File: src/rtl/user_proj_counter.sv
// Wishbone user-project counter: COUNT/CTRL/COMPARE/STATUS bank with a compare-match interrupt.
// Build macro COUNTER_LA_LOAD_EN adds a logic-analyzer load path into COUNT.
`ifndef MPRJ_IO_PADS
`define MPRJ_IO_PADS 38
`endif

module user_proj_counter #(
    parameter logic [31:0] COUNT_STEP = 32'd1,
    parameter logic [31:0] COUNT_ADDR = 32'd0,
    parameter logic [31:0] BASE_ADDR  = 32'h3000_0000
) (
    input  logic                     wb_clk_i,
    input  logic                     wb_rst_i,
    input  logic                     wbs_stb_i,
    input  logic                     wbs_cyc_i,
    input  logic                     wbs_we_i,
    input  logic [3:0]               wbs_sel_i,
    input  logic [31:0]              wbs_dat_i,
    input  logic [31:0]              wbs_adr_i,
    output logic                     wbs_ack_o,
    output logic [31:0]              wbs_dat_o,
    input  logic [31:0]              la_data_in,
    input  logic [31:0]              la_oenb,
    output logic [31:0]              la_data_out,
    input  logic [`MPRJ_IO_PADS-1:0] io_in,
    output logic [`MPRJ_IO_PADS-1:0] io_out,
    output logic [`MPRJ_IO_PADS-1:0] io_oeb,
    input  logic                     user_clock2,
    output logic [2:0]               user_irq
);
    localparam logic [31:0] BANK = BASE_ADDR + (COUNT_ADDR << 4);

    logic [31:0] count_q, compare_q, dat_q;
    logic [1:0]  ctrl_q;
    logic        match_q, ack_q;

    logic        req, wr;
    logic [31:0] rd_data, count_d, compare_d;
    logic [1:0]  ctrl_d;
    logic        match_d;
    logic        unused_inputs;

    function automatic logic [31:0] byte_merge(input logic [31:0] old, input logic [31:0] data,
                                               input logic [3:0] sel);
        logic [31:0] res;
        res = old;
        for (int b = 0; b < 4; b++) begin
            if (sel[b]) res[8*b +: 8] = data[8*b +: 8];
        end
        return res;
    endfunction

    // Handshake: a request is accepted when cyc & stb hit this bank while ack is low;
    // ack is then high for exactly the following cycle, so a held strobe gets one access per two cycles.
    always_comb begin
        req       = wbs_cyc_i & wbs_stb_i & ~ack_q & (wbs_adr_i[31:4] == BANK[31:4]);
        wr        = req & wbs_we_i;
        rd_data   = 32'd0;
        count_d   = count_q;
        ctrl_d    = ctrl_q;
        compare_d = compare_q;
        match_d   = match_q;

        case (wbs_adr_i[3:2])
            2'd0:    rd_data = count_q;
            2'd1:    rd_data = {30'd0, ctrl_q};
            2'd2:    rd_data = compare_q;
            default: rd_data = {31'd0, match_q};
        endcase

        if (ctrl_q[0]) count_d = count_q + COUNT_STEP;
        if (wr && wbs_adr_i[3:2] == 2'd0) count_d = byte_merge(count_q, wbs_dat_i, wbs_sel_i);
`ifdef COUNTER_LA_LOAD_EN
        if (!la_oenb[0]) count_d = la_data_in;
`endif
        if (wr && wbs_adr_i[3:2] == 2'd1 && wbs_sel_i[0]) ctrl_d = wbs_dat_i[1:0];
        if (wr && wbs_adr_i[3:2] == 2'd2) compare_d = byte_merge(compare_q, wbs_dat_i, wbs_sel_i);

        // A match event overrides a write-1-to-clear landing on the same edge.
        if (wr && wbs_adr_i[3:2] == 2'd3 && wbs_sel_i[0] && wbs_dat_i[0]) match_d = 1'b0;
        if (ctrl_q[0] && count_q == compare_q) match_d = 1'b1;
    end

    always_ff @(posedge wb_clk_i) begin
        if (wb_rst_i) begin
            count_q   <= 32'd0;
            ctrl_q    <= 2'd0;
            compare_q <= 32'd0;
            match_q   <= 1'b0;
            ack_q     <= 1'b0;
            dat_q     <= 32'd0;
        end else begin
            count_q   <= count_d;
            ctrl_q    <= ctrl_d;
            compare_q <= compare_d;
            match_q   <= match_d;
            ack_q     <= req;
            dat_q     <= (req && !wbs_we_i) ? rd_data : 32'd0;
        end
    end

    assign wbs_ack_o   = ack_q;
    assign wbs_dat_o   = dat_q;
    assign la_data_out = count_q;
    assign user_irq    = {2'b00, match_q & ctrl_q[1]};
    assign io_out      = {count_q[`MPRJ_IO_PADS-9:0], 8'h00};
    assign io_oeb      = {{(`MPRJ_IO_PADS-8){1'b0}}, 8'hFF};

    assign unused_inputs = ^{io_in, user_clock2, la_data_in, la_oenb, wbs_adr_i[1:0]};
endmodule

File: config.mk
export PLATFORM = ihp-sg13g2
export DESIGN_NAME = user_proj_counter
export DESIGN_NICKNAME = d
export VERILOG_FILES = /design/src/rtl/user_proj_counter.sv
export SDC_FILE = /design/constraint.sdc
export NUM_CORES = 1
export LEC_CHECK = 0
export ABC_AREA = 1
export BUFFER_PORTS_ARGS = -buffer_cell sg13g2_buf_2
export CORE_ASPECT_RATIO = 1.4
export CORE_MARGIN = 20
export CORE_UTILIZATION = 48
export DETAILED_ROUTE_END_ITERATION = 8
export GPL_TIMING_DRIVEN = 0
export PLACE_DENSITY_LB_ADDON = 0.05
export SYNTH_ARGS = -nofsm -noshare
export SYNTH_HDL_FRONTEND = slang
export SYNTH_SLANG_ARGS = --single-unit
export TNS_END_PERCENT = 10
File: constraint.sdc
create_clock -name wb_clk_i -period 3.2 [get_ports wb_clk_i]
set_input_delay 0.48 -clock wb_clk_i [delete_from_list [all_inputs] [get_ports wb_clk_i]]
set_output_delay 0.48 -clock wb_clk_i [all_outputs]
set_load 0.03 [all_outputs]
# After elaboration in Yosys (flattened, before gate mapping)
# Cells that the tools add are included.
# op_classes
n_bitwise	7
muxes	9
n_reduce_logical	22
addsub	1
n_eq_ne	9
# ops
operator	n
$pmux 32 s3	1
$mux 32	2
$add 32x1->32 const B	1
$eq 32x32->1	1
$mux 8	4
$eq 28x26->1 const B	1
$reduce_and 2->1	8
$logic_and 1x1->1	9
$ne 2x2->1 const B	4
$and 1x1->1	5
$eq 2x2->1 const B	2
$reduce_bool 2->1	2
$eq 2x1->1 const B	1
$logic_not 2->1	1
$mux 1	2
$not 1->1	2
$reduce_or 2->1	1
$logic_not 1->1	1
# word_totals
in_bits	176
reg_bits	100
out_inout_bits	144
wordCells	60

# Depth between registers and ports, before layout
# Gate-level depths: netlist of run 1.
# depth
depth_word	9
depth_mapped	17
depth_no_buf	17

# Least setup slack after synthesis of run 1
# Ideal clock, no wire load.
# synth_path
path_type	register to register
start	register count_q[0], in the netlist la_data_out[0]
end	register count_q[31], in the netlist la_data_out[31]
arrival_time_ns	2.445
slack_ns	0.628
synth_period_minus_slack_ns	2.572
stages_incl_launch_ff	18
cell_sequence	dfrbpq_1 -> nand2_2 -> nor3_2 -> nand4_1 -> nor3_2 -> nand4_1 -> nor3_2 -> nand4_1 -> nor3_2 -> nand3_1 -> nor3_2 -> nand3_1 -> nor3_2 -> nand2_1 -> nand2_1 -> nand3_1 -> nand2_1 -> a21oi_2
# synth_between
elab_chain_len	3
# synth_rtl
item	line_no	source
from (decl)	33	logic [31:0] count_q, compare_q, dat_q;
from (signal assigned)	93	count_q <= count_d;
$add 32x1->32	71	if (ctrl_q[0]) count_d = count_q + COUNT_STEP;
$mux 32	71	
$mux 32	72	if (wr && wbs_adr_i[3:2] == 2'd0) count_d = byte_merge(count_q, wbs_dat_i, wbs_sel_i);
# Every way passes these cells. The select of a mux whose other input is x is not followed.
# A chain may end at the register's enable or synchronous reset.

# Worst setup path in the final report of run 1
# layout_path
start	register count_q[0], in the netlist la_data_out[0]
end	register count_q[30], in the netlist la_data_out[30]
# Same word-level chain as after synthesis.

==> results.txt, run 1 <==
Outcome - complete, but fails checks
Failing checks - max-fanout violations
Crit path max-delay family - simple AND/OR/NAND/NOR gates
Remaining DRCs - 0
Crit Path Max Fanout - 7
Routed wl Metal4 - 2.275 mm
Post-synth top flop - dfrbpq_1
Yosys warns - 1
Total wire length - 30.04 mm
Clock Power Share - 38.4%
Row cnt - 45
Detailed-route via count - 6,146
Clock H-tree levels - 4
Post-DR wirelength/cell - 26.59 um
Share of layout cells above drive strength 1 - 17.61%
Worst slew margin - 84.67%
Top-count cell post-synth - buf_1
Post-DP Area - 13,210 um^2
Area leader, netlist - dfrbpq_1
Post_cts resized - 0
Max-cap violations - 0
Metal2 Wirelength - 14.44 mm
Crit-path max cell delay - 0.26 ns
# fillers - 1,168
Starting Density - 49.28%
CP arrival - 3.09 ns
Die Y-Extent - 214.4 um
Sequential power share - 56.8%
Die area - 35,270 um^2
Fin. max-slew vios - 0
GR Util All Layers - 11.44%
Metal3 wire length - 13.29 mm
Setup CP Type - register to register
ANT cells - 0
Leakage Power - 501.2 nW
#FFs+latches synth - 100
Largest net degree at the start of global routing - 17
CTS max path bufs - 2
Synthesis-to-finish area growth - 34.99%
Pins over their fanout limit - 1
Nets - 1,296
CP max-delay cell - dfrbpq_1
Worst EP required - 3.37 ns
Vias in the first global route - 5,954
Startpoint class of the critical path - register
Cells after Synth - 753
TritonCTS clock tree - built
Port Buf Inserts - 166
Tot Pwr - 2.976 mW
Mapped cell area - 10,420 um^2
Measured slew at the worst slew-check pin - 0.3844 ns
Crit path time final - 2.919 ns
Final Hold Vio Count - 0
Max Clock Skew - 0.008454 ns
First-pass GRT wire length - 43.72 mm
Post-synth top cells - buf_1 (120), dfrbpq_1 (100), a21oi_1 (97), inv_1 (83), o21ai_1 (71)
Worst-path cell chain - nand2_2 -> nor3_2 -> nand4_1 -> buf_2 -> nor3_2 -> nand4_1 -> buf_2 -> nor3_2 -> nand4_1 -> buf_2 -> nor3_2 -> nand3_1 -> nor3_2 -> nand3_1 -> nor3_2 -> inv_1 -> nand2_1 -> nand3_1 -> nand2_1 -> a21oi_2
Synth Area per Inst - 13.84 um^2
Tcrit/Tclk final - 91.22%
Cts bufs inserted - 17
DIE WIDTH - 164.5 um
Peak Freq - 342.6 MHz
Crit end category - register
1st-iter DRT viols - 382
Vias per Instance - 5.439
Largest cells by area after synthesis - dfrbpq_1 (47%), a21oi_1 (8.4%), buf_1 (8.4%)
Maximum vdd drop - 4.806 mV
Routed Antenna Nets - 0
Unique cell type count in the Yosys netlist - 30
Final Instance Area - 14,070 um^2
Clk slew on worst S/H paths - 0.03 ns
Hold_ws - 0.3356 ns
Remaining Overflow, GRT - 0
Net Switching - 0.4830 mW
Unrepaired setup endpoints after global routing - false
Final setup TNS - 0 ns
Antenna violations before repair - 0
Initial DRT Pass Iterations - 4
CTS Sinks - 100
Reg2reg setup slack - 0.28 ns
Root buf cell - buf_8
Post-synthesis sequential area ratio - 47.01%
Min-delay worst type - input port to register
Final setup vio count - 0
Share of the synthesized area in the top cell type - 47.01%
Combinational fraction of design power - 4.8%
Core area - 21,150 um^2
Sw frac - 16.23%
Tap Cells - 0
Crit path top cell by count - nor3_2
Power per cell area - 211.5 nW/um^2
P_int - 2.493 mW
DP HPWL - 25.16 mm
IO Pins - 320
Skew-Pair Late Insertion Delay - 0.30 ns
RePlAce Congestion - 0.7173
CP Buf/Inv Count - 4
layout by cell type (no fill, tap or decap), drive strengths merged, types with 13 or more instances in the layout:
master / synthesis / layout
a21oi: 99 / 99
a22oi: 42 / 42
buf: 121 / 340
dfrbpq: 100 / 100
inv: 85 / 97
nand2: 65 / 65
nand3: 16 / 16
nand4: 15 / 15
nor2: 58 / 58
nor2b: 13 / 13
nor4: 14 / 14
o21ai: 71 / 71
tiehi: 1 / 108
tielo: 1 / 40
xnor2: 16 / 16
path summary, 6_finish.rpt:
check,to,start,cells past startpoint
max,la_data_out[30]$_SDFFE_PP0P_,la_data_out[0]$_SDFFE_PP0P_,20
min,wbs_ack_o$_SDFF_PP0_,wb_rst_i,2
max reg2reg,la_data_out[30]$_SDFFE_PP0P_,la_data_out[0]$_SDFFE_PP0P_,20
min reg2reg,wbs_dat_o[29]$_SDFF_PP0_,compare_q[29]$_SDFFE_PP0P_,2
worst reg2reg max path: stages, from the launching register on:
cell,delay [ns]
dfrbpq_1,0.26
nand2_2,0.12
nor3_2,0.10
nand4_1,0.10
buf_2,0.12
nor3_2,0.18
nand4_1,0.15
buf_2,0.12
nor3_2,0.15
nand4_1,0.15
buf_2,0.12
nor3_2,0.14
nand3_1,0.19
nor3_2,0.18
nand3_1,0.22
nor3_2,0.18
inv_1,0.07
nand2_1,0.04
nand3_1,0.08
nand2_1,0.07
a21oi_2,0.05
flip-flops by register name (all words and copies together), names as in the netlist:
| name | cells |
|---|---|
| compare_q | 32 |
| ctrl_q | 2 |
| la_data_out | 32 |
| match_q | 1 |
| wbs_ack_o | 1 |
| wbs_dat_o | 32 |
metrics by stage:
step | setup WS, ns | util [%] | cells
after global placement | 0.1090 | 61.42 | 1065
final | 0.2808 | 66.53 | 1130
after CTS | 0.05125 | 66.30 | 1124
after floorplan | 0.6281 | - | 899
after detailed placement | 0.07971 | 62.45 | 1095
after global routing | 0.04364 | 66.53 | 1130
what timing repair did:
action	4_1_cts	5_1_grt
hold buffers	0	0
endpoints found under the setup margin	0	7
setup buffers	0	6
power groups by stage:
stage	sequential [mW]	combinational, mW	clock [mW]
floorplan	1.71	0.0810	0
global placement	1.71	0.127	0
detailed placement	1.71	0.132	0
CTS	1.69	0.133	1.16
global route	1.69	0.156	1.20
finish	1.69	0.142	1.14
routing by layer:
layer / track usage (%) / share of wire (%) / up-vias
Metal1: - / - / 3141
Metal2: 28.13 / 48 / 2736
Metal3: 18.09 / 44 / 262
Metal4: 0.6663 / 7.6 / 7
Metal5: 0 / 0.10 / -
cell type report:
type / count / area [um^2] / area share, %
multi-input combinational: 445 / 4148 / 29.48
clock inverter: 12 / 65.32 / 0.4643
tie: 148 / 1074 / 7.635
inverter: 85 / 466.3 / 3.314
clock buffer: 17 / 749.3 / 5.326
buffer: 121 / 894.5 / 6.358
sequential: 100 / 4899 / 34.82
timing repair buffer: 202 / 1773 / 12.60
kinds of logic after synthesis:
group / synth area share (%)
simple gates: 17.33
buf+inv: 13.06
flops: 47.01
xor+xnor: 2.507
other cells: 0.1393
compound gates: 19.96
(Power assumes the default switching activity.)
==> run 2: changes to the inputs <==
ABC_AREA = not set   (was 1)
CORE_UTILIZATION = 49   (was 48)
GPL_ROUTABILITY_DRIVEN = 0   (was not set)
==> run 2 against run 1 <==
- the run still ends with max-fanout violations unresolved
- synthesized cell count down 3.3%
- largest power group unchanged
- combinational power is essentially flat
- design area grew 1.7%
- first-iteration DRC count shrank 20%
- sequential share of layout area down 0.57 points
- critical path type is now input port to register
==> results.txt, run 2 <==
Synth Area per Inst - 14.84 um^2 (+7.2%)
Largest net degree at the start of global routing - 17 (unchanged)
Die area - 35,690 um^2 (+1.2%)
Cells after Synth - 728 (-3.3%)
Nets - 1,253 (-3.3%)
IO Pins - 320 (unchanged)
Leakage Power - 506.3 nW (+1.0%)
TritonCTS clock tree - built
Worst r2r src - wbs_ack_o$_SDFF_PP0_
Clock Power Share - 38.4% (about the same)
Sequential power share - 56.8% (about the same)
Core area - 21,310 um^2 (+0.77%)
Final setup TNS - 0 ns (unchanged)
Dpl cells - 1,058 (-3.4%)
Setup CP Type - input port to register
Cts bufs inserted - 17 (unchanged)
Crit-path max cell delay - 0.37 ns (+0.11 ns)
Final Hold Vio Count - 0 (unchanged)
Failing checks - max-fanout violations
Min-delay src - compare_q[26]$_SDFFE_PP0P_
Row cnt - 45 (unchanged)
First-pass GRT wire length - 43.96 mm (+0.56%)
CTS max path bufs - 2 (unchanged)
Reg2reg setup slack - 1.14 ns (+0.86 ns)
Post_cts resized - 0 (unchanged)
Vias in the first global route - 5,775 (-3.0%)
Max Clock Skew - 0.02012 ns (+0.01167 ns)
Mapped cell area - 10,800 um^2 (+3.7%)
Hold Crit Endpoint - compare_q[26]$_SDFFE_PP0P_
Worst slew margin - 76.03% (-8.6 points)
CTS Sinks - 100 (unchanged)
Crit path max-delay family - buffers and inverters
Post-DR wirelength/cell - 27.96 um (+5.2%)
Measured slew at the worst slew-check pin - 0.6009 ns (+0.2165 ns)
# fillers - 1,122 (-3.9%)
Metal2 Wirelength - 14.78 mm (+2.3%)
RR Endpoint - la_data_out[14]$_SDFFE_PP0P_
Sw frac - 16.27% (+0.039 points)
Yosys warns - 1 (unchanged)
Crit end category - register
Post-synth top cells - buf_1 (111), dfrbpq_1 (100), nand2_1 (78), a21oi_1 (77), nor2_1 (66)
Routed wl Metal4 - 2.089 mm (-8.2%)
Commonest cells after routing, fill and taps aside - buf_2 (174), buf_1 (136), tiehi (108), dfrbpq_1 (100), nand2_1 (78)
Remaining DRCs - 0 (unchanged)
Detailed-route via count - 5,901 (-4.0%)
Routed Antenna Nets - 0 (unchanged)
Min-delay worst type - register to register
CP max-delay cell - nor4_2
Post-Place Worst Slack - 0.7497 ns (+0.6699 ns)
Startpoint class of the critical path - input port
CP startpoint - wbs_adr_i[15]
Crit Path Max Fanout - 8 (+1)
Unique cell type count in the Yosys netlist - 36 (+20%)
Worst-path cell chain - buf_2 -> nor3_1 -> nand4_1 -> buf_4 -> nor4_2 -> buf_8 -> buf_1 -> buf_8 -> buf_1 -> a221oi_1 -> nor4_1
Power per cell area - 208.3 nW/um^2 (-1.5%)
Vias per Instance - 5.429 (-0.19%)
Combinational fraction of design power - 4.8% (about the same)
Clock H-tree levels - 4 (unchanged)
Post-synthesis sequential area ratio - 45.35% (-1.7 points)
R2r worst-path depth - 10 (-50%)
Area leader, netlist - dfrbpq_1
Clk slew on worst S/H paths - 0.03 ns (about the same)
Port Buf Inserts - 159 (-4.2%)
Fin. max-slew vios - 0 (unchanged)
PnR worst setup slack - 1.014 ns (+0.7333 ns)
Synthesis-to-finish area growth - 32.38%
Final setup vio count - 0 (unchanged)
CP Buf/Inv Count - 6 (+2)
Commonest non-fill, non-tap cell in the layout - buf_2
ANT cells - 0 (unchanged)
Skew-Pair Late Insertion Delay - 0.31 ns (about the same)
Crit path time final - 2.186 ns (-0.7333 ns)
# Post-CTS Setup Buffers - 0 (unchanged)
Hold path depth - 2 (unchanged)
Total wire length - 30.39 mm (+1.2%)
Metal3 wire length - 13.50 mm (+1.6%)
Max-cap violations - 0 (unchanged)
Hold_buf cts - 0 (unchanged)
GR Util All Layers - 11.41% (-0.030 points)
Die Y-Extent - 215.7 um (+0.62%)
Largest cells by area after synthesis - dfrbpq_1 (45%), buf_1 (7.5%), a21oi_1 (6.5%)
Peak Freq - 457.5 MHz (+34%)
Tcrit/Tclk final - 68.31% (-23 points)
Unrepaired setup endpoints after global routing - false
DP HPWL - 24.87 mm (-1.1%)
1st-iter DRT viols - 307 (-20%)
Post-layout util - 67.11% (+0.58 points)
Fin cells - 1,087 (-3.8%)
Outcome - complete, but fails checks
DIE WIDTH - 165.5 um (+0.58%)
Share of the synthesized area in the top cell type - 45.35% (-1.7 points)
Remaining Overflow, GRT - 0 (unchanged)
Pins over their fanout limit - 1 (unchanged)
Share of layout cells above drive strength 1 - 20.06% (+2.4 points)
Maximum vdd drop - 6.086 mV (+27%)
Post-synth top flop - dfrbpq_1
P_int - 2.493 mW (about the same)
CP arrival - 2.34 ns (-0.75 ns)
Starting Density - 50.69% (+1.4 points)
Worst EP required - 3.36 ns (about the same)
Initial DRT Pass Iterations - 5 (+1)
Tap Cells - 0 (unchanged)
Antenna violations before repair - 0 (unchanged)
#FFs+latches synth - 100 (unchanged)
Net Switching - 0.4846 mW (+0.32%)
Root buf cell - buf_8
Top-count cell post-synth - buf_1
[run 2: kinds of logic after synthesis]
logic type                share of synthesized area [%]
and+or+nand+nor                                   26.50
AOI/OAI and AO/OA                                 11.67
buffers and inverters                             11.66
DFF                                               45.35
muxes                                            0.5207
xor gates and xnor gates                          4.165
other                                            0.1344
[run 2: metrics by stage]
step	area, um^2	hold slack [ns]	total power, mW
after floorplan	11860	0.2835	1.791
after global placement	13310	0.2971	1.836
after detailed placement	13490	0.3089	1.842
after CTS	14300	0.3176	2.989
after global routing	14300	0.3245	3.055
final	14300	0.3204	2.979
[run 2: final cells by class]
class	count	area (um^2)	share of cell area, %
Sequential cell	100	4899	34.26
Multi-Input combinational cell	475	4630	32.38
Timing Repair Buffer	184	1624	11.36
Buffer	138	1188	8.310
Tie cell	148	1074	7.511
Clock buffer	17	749.3	5.240
Inverter	13	70.76	0.4948
Clock inverter	12	65.32	0.4567
[run 2: per-layer routing]
metal / global-route usage (%) / part of all wire (%) / vias up
Metal3: 17.81 / 44 / 249
Metal5: 0 / 0.086 / -
Metal4: 0.5186 / 6.9 / 5
Metal2: 28.46 / 49 / 2614
Metal1: - / - / 3033
[run 2: worst max-delay path by stage]
stage                     slack [ns]  depth (start not counted)                      endpoint
after CTS                       1.07                         11  la_data_out[14]$_SDFFE_PP0P_
final                           1.01                         11  la_data_out[14]$_SDFFE_PP0P_
after global routing            0.90                         10  la_data_out[14]$_SDFFE_PP0P_
after global placement          1.21                         10  la_data_out[17]$_SDFFE_PP0P_
after floorplan                 1.49                          9   la_data_out[7]$_SDFFE_PP0P_
after detailed placement        0.75                         11  la_data_out[14]$_SDFFE_PP0P_
[run 2: worst min-delay path, stage by stage, from the launching register on]
cell	delay [ns]
dfrbpq_1	0.19
nand2_1	0.04
a21oi_1	0.05
[run 2: power by group through the flow]
stage               combinational [mW]  sequential [mW]  clock [mW]
global placement                 0.128             1.71           0
CTS                              0.135             1.69        1.16
global route                     0.158             1.69        1.21
detailed placement               0.135             1.71           0
floorplan                       0.0833             1.71           0
finish                           0.143             1.69        1.14
==> run 3: changes to the inputs <==
ABC_AREA = 1   (was not set)
CORE_UTILIZATION = 44   (was 49)
clock period = 2 ns   (was 3.2 ns; I/O delays follow)
==> run 3 against run 2 <==
- the run ends with max-fanout violations, negative setup slack unresolved
- first-iteration DRC count rose by 35%
- clock skew shrank 0.013 ns
- register-to-register slack lost 1.5 ns
- clock power up 63%
- hold slack worse by 0.16 ns
==> results.txt, run 3 (synthesis results as in run 1) <==
Outcome - complete, but fails checks
Failing checks - max-fanout violations, negative setup slack
Multi-input logic area - 4180 um^2 (-9.7%)
Fin. max-slew vios - 0 (unchanged)
Peak Freq - 416.5 MHz
Maximum vdd drop - 6.559 mV (+7.8%)
Core area - 23,020 um^2 (+8.0%)
# fillers - 1,318 (+17%)
Crit Path Max Fanout - 3 (-5)
CP Buf/Inv Count - 14 (+8)
1st-iter DRT viols - 415 (+35%)
Die Y-Extent - 222.1 um (+3.0%)
Row cnt - 47 (+4.4%)
Max-cap violations - 0 (unchanged)
Starting Density - 45.26% (-5.4 points)
GR Util All Layers - 11.01% (-0.40 points)
Worst slew margin - 87.39% (+11 points)
Port Buf Inserts - 166 (+4.4%)
Startpoint class of the critical path - register
Clk slew on worst S/H paths - 0.03 ns (about the same)
Final setup vio count - 15 (+15)
Largest net degree at the start of global routing - 17 (unchanged)
IO Pins - 320 (unchanged)
Remaining DRCs - 0 (unchanged)
First-pass GRT wire length - 44.81 mm (+1.9%)
Leakage Power - 599.9 nW (+18%)
Final Hold Vio Count - 0 (unchanged)
Die area - 37,770 um^2 (+5.8%)
CTS Sinks - 100 (unchanged)
Final Instance Area - 14,390 um^2 (+0.62%)
Root buf cell - buf_8
Synthesis-to-finish area growth - 38.07%
Vias in the first global route - 5,952 (+3.1%)
Total wire length - 30.94 mm (+1.8%)
Post-layout util - 62.50% (-4.6 points)
Crit end category - register
TritonCTS clock tree - built
Initial DRT Pass Iterations - 4 (-1)
CTS max path bufs - 2 (unchanged)
Measured slew at the worst slew-check pin - 0.3162 ns (-0.2848 ns)
CP max-delay cell - dfrbpq_2
Skew-Pair Late Insertion Delay - 0.30 ns (about the same)
Hold_buf cts - 0 (unchanged)
Commonest cells after routing, fill and taps aside - buf_1 (177), buf_2 (174), tiehi (108), dfrbpq_1 (96), a21oi_1 (95)
PnR worst setup slack - -0.4008 ns (-1.415 ns)
Pins over their fanout limit - 1 (unchanged)
Reg area - 4906 um^2 (+0.15%)
Vias per Instance - 5.312 (-2.1%)
Max Clock Skew - 0.007427 ns (-0.01269 ns)
Min-delay worst type - input port to register
Detailed-route via count - 6,173 (+4.6%)
Post-DR wirelength/cell - 26.63 um (-4.8%)
Commonest non-fill, non-tap cell in the layout - buf_1
Nets - 1,325 (+5.7%)
DP HPWL - 25.36 mm (+2.0%)
Worst EP required - 2.18 ns (-1.18 ns)
Share of layout cells above drive strength 1 - 18.85% (-1.2 points)
Crit path top cell by count - buf_1
Crit-path max cell delay - 0.19 ns (-0.18 ns)
Crit path time final - 2.401 ns
Crit path max-delay family - buffers and inverters
DIE WIDTH - 170.1 um (+2.8%)
Setup CP Type - register to register
ANT cells - 0 (unchanged)
Unrepaired setup endpoints after global routing - true
Post-DP Area - 13,210 um^2 (-2.0%)
Remaining Overflow, GRT - 0 (unchanged)
Tap Cells - 0 (unchanged)
Tcrit/Tclk final - 120.0%
Antenna violations before repair - 0 (unchanged)
CP arrival - 2.58 ns (+0.24 ns)
Clock H-tree levels - 4 (unchanged)
Power per cell area - 333.0 nW/um^2 (+60%)
Routed Antenna Nets - 0 (unchanged)
Hold_ws - 0.1556 ns (-0.1648 ns)
Cts bufs inserted - 17 (unchanged)
## run 3: changes by cell type in the layout (fill, tap and decap cells not counted), moves of 11 or more
cell	before	now
inv_1	25	94
o21ai_1	26	71
buf_1	136	177
a22oi_1	9	42
nor2b_1	36	13
a21oi_1	77	95
nand2_1	78	60
nor3_1	22	5
and2_1	18	2
xor2_1	15	2
nand2b_1	0	11
## run 3: worst reg2reg max path, delay by kind of cell (launching register included)
kind	cells	stage delay (ns)
and+or+nand+nor	8	0.82
DFF	1	0.19
AOI/OAI and AO/OA	3	0.22
buffers and inverters	14	1.04
## run 3: final cells by class
class / count / share of cell area, %
plain buffers: 121 / 6.254
clock buffers: 20 / 5.359
clock inverters: 12 / 0.4539
inverters: 85 / 3.303
multi-input cells: 445 / 29.05
flip-flops and latches: 100 / 34.09
tie cells: 148 / 7.464
repair buffers: 231 / 14.02
## run 3: final timing paths
path,start,to,slack (ns),depth (start not counted)
min,wb_rst_i,wbs_ack_o$_SDFF_PP0_,0.16,2
min reg2reg,la_data_out[3]$_SDFFE_PP0P_,la_data_out[3]$_SDFFE_PP0P_,0.31,2
max,la_data_out[0]$_SDFFE_PP0P_,la_data_out[16]$_SDFFE_PP0P_,-0.40,25
max reg2reg,la_data_out[0]$_SDFFE_PP0P_,la_data_out[16]$_SDFFE_PP0P_,-0.40,25
## run 3: repair_timing
| action | in CTS | in global routing |
|---|---|---|
| setup endpoints to repair | 26 | 30 |
| pin swaps | 11 | 11 |
| setup buffers | 28 | 8 |
| gates resized for setup | 11 | 13 |
## run 3: metal layers
layer   track usage [%]  wire length (um)  part of all wire, %
Metal3            16.99             13900                   45
Metal2            27.72             15020                   49
Metal5                0                 0                    0
Metal4           0.6828              2019                  6.5
## run 3: metrics by stage
| step | power (mW) | setup TNS [ns] | instances | setup WS [ns] |
|---|---|---|---|---|
| after floorplan | 2.862 | -4.487 | 899 | -0.5580 |
| after global placement | 2.935 | -14.40 | 1065 | -1.082 |
| after detailed placement | 2.944 | -18.52 | 1095 | -1.082 |
| after CTS | 4.808 | -4.173 | 1155 | -0.4132 |
| after global routing | 4.916 | -7.002 | 1162 | -0.6279 |
| final | 4.791 | -3.505 | 1162 | -0.4008 |
## run 3: power breakdown
part | internal [mW] | total [mW] | switching, mW
Sequential | 2.71 | 2.71 | 0.000000000157
Combinational | 0.0666 | 0.225 | 0.158
Clock | 1.23 | 1.86 | 0.627
Total | 4.01 | 4.79 | 0.786
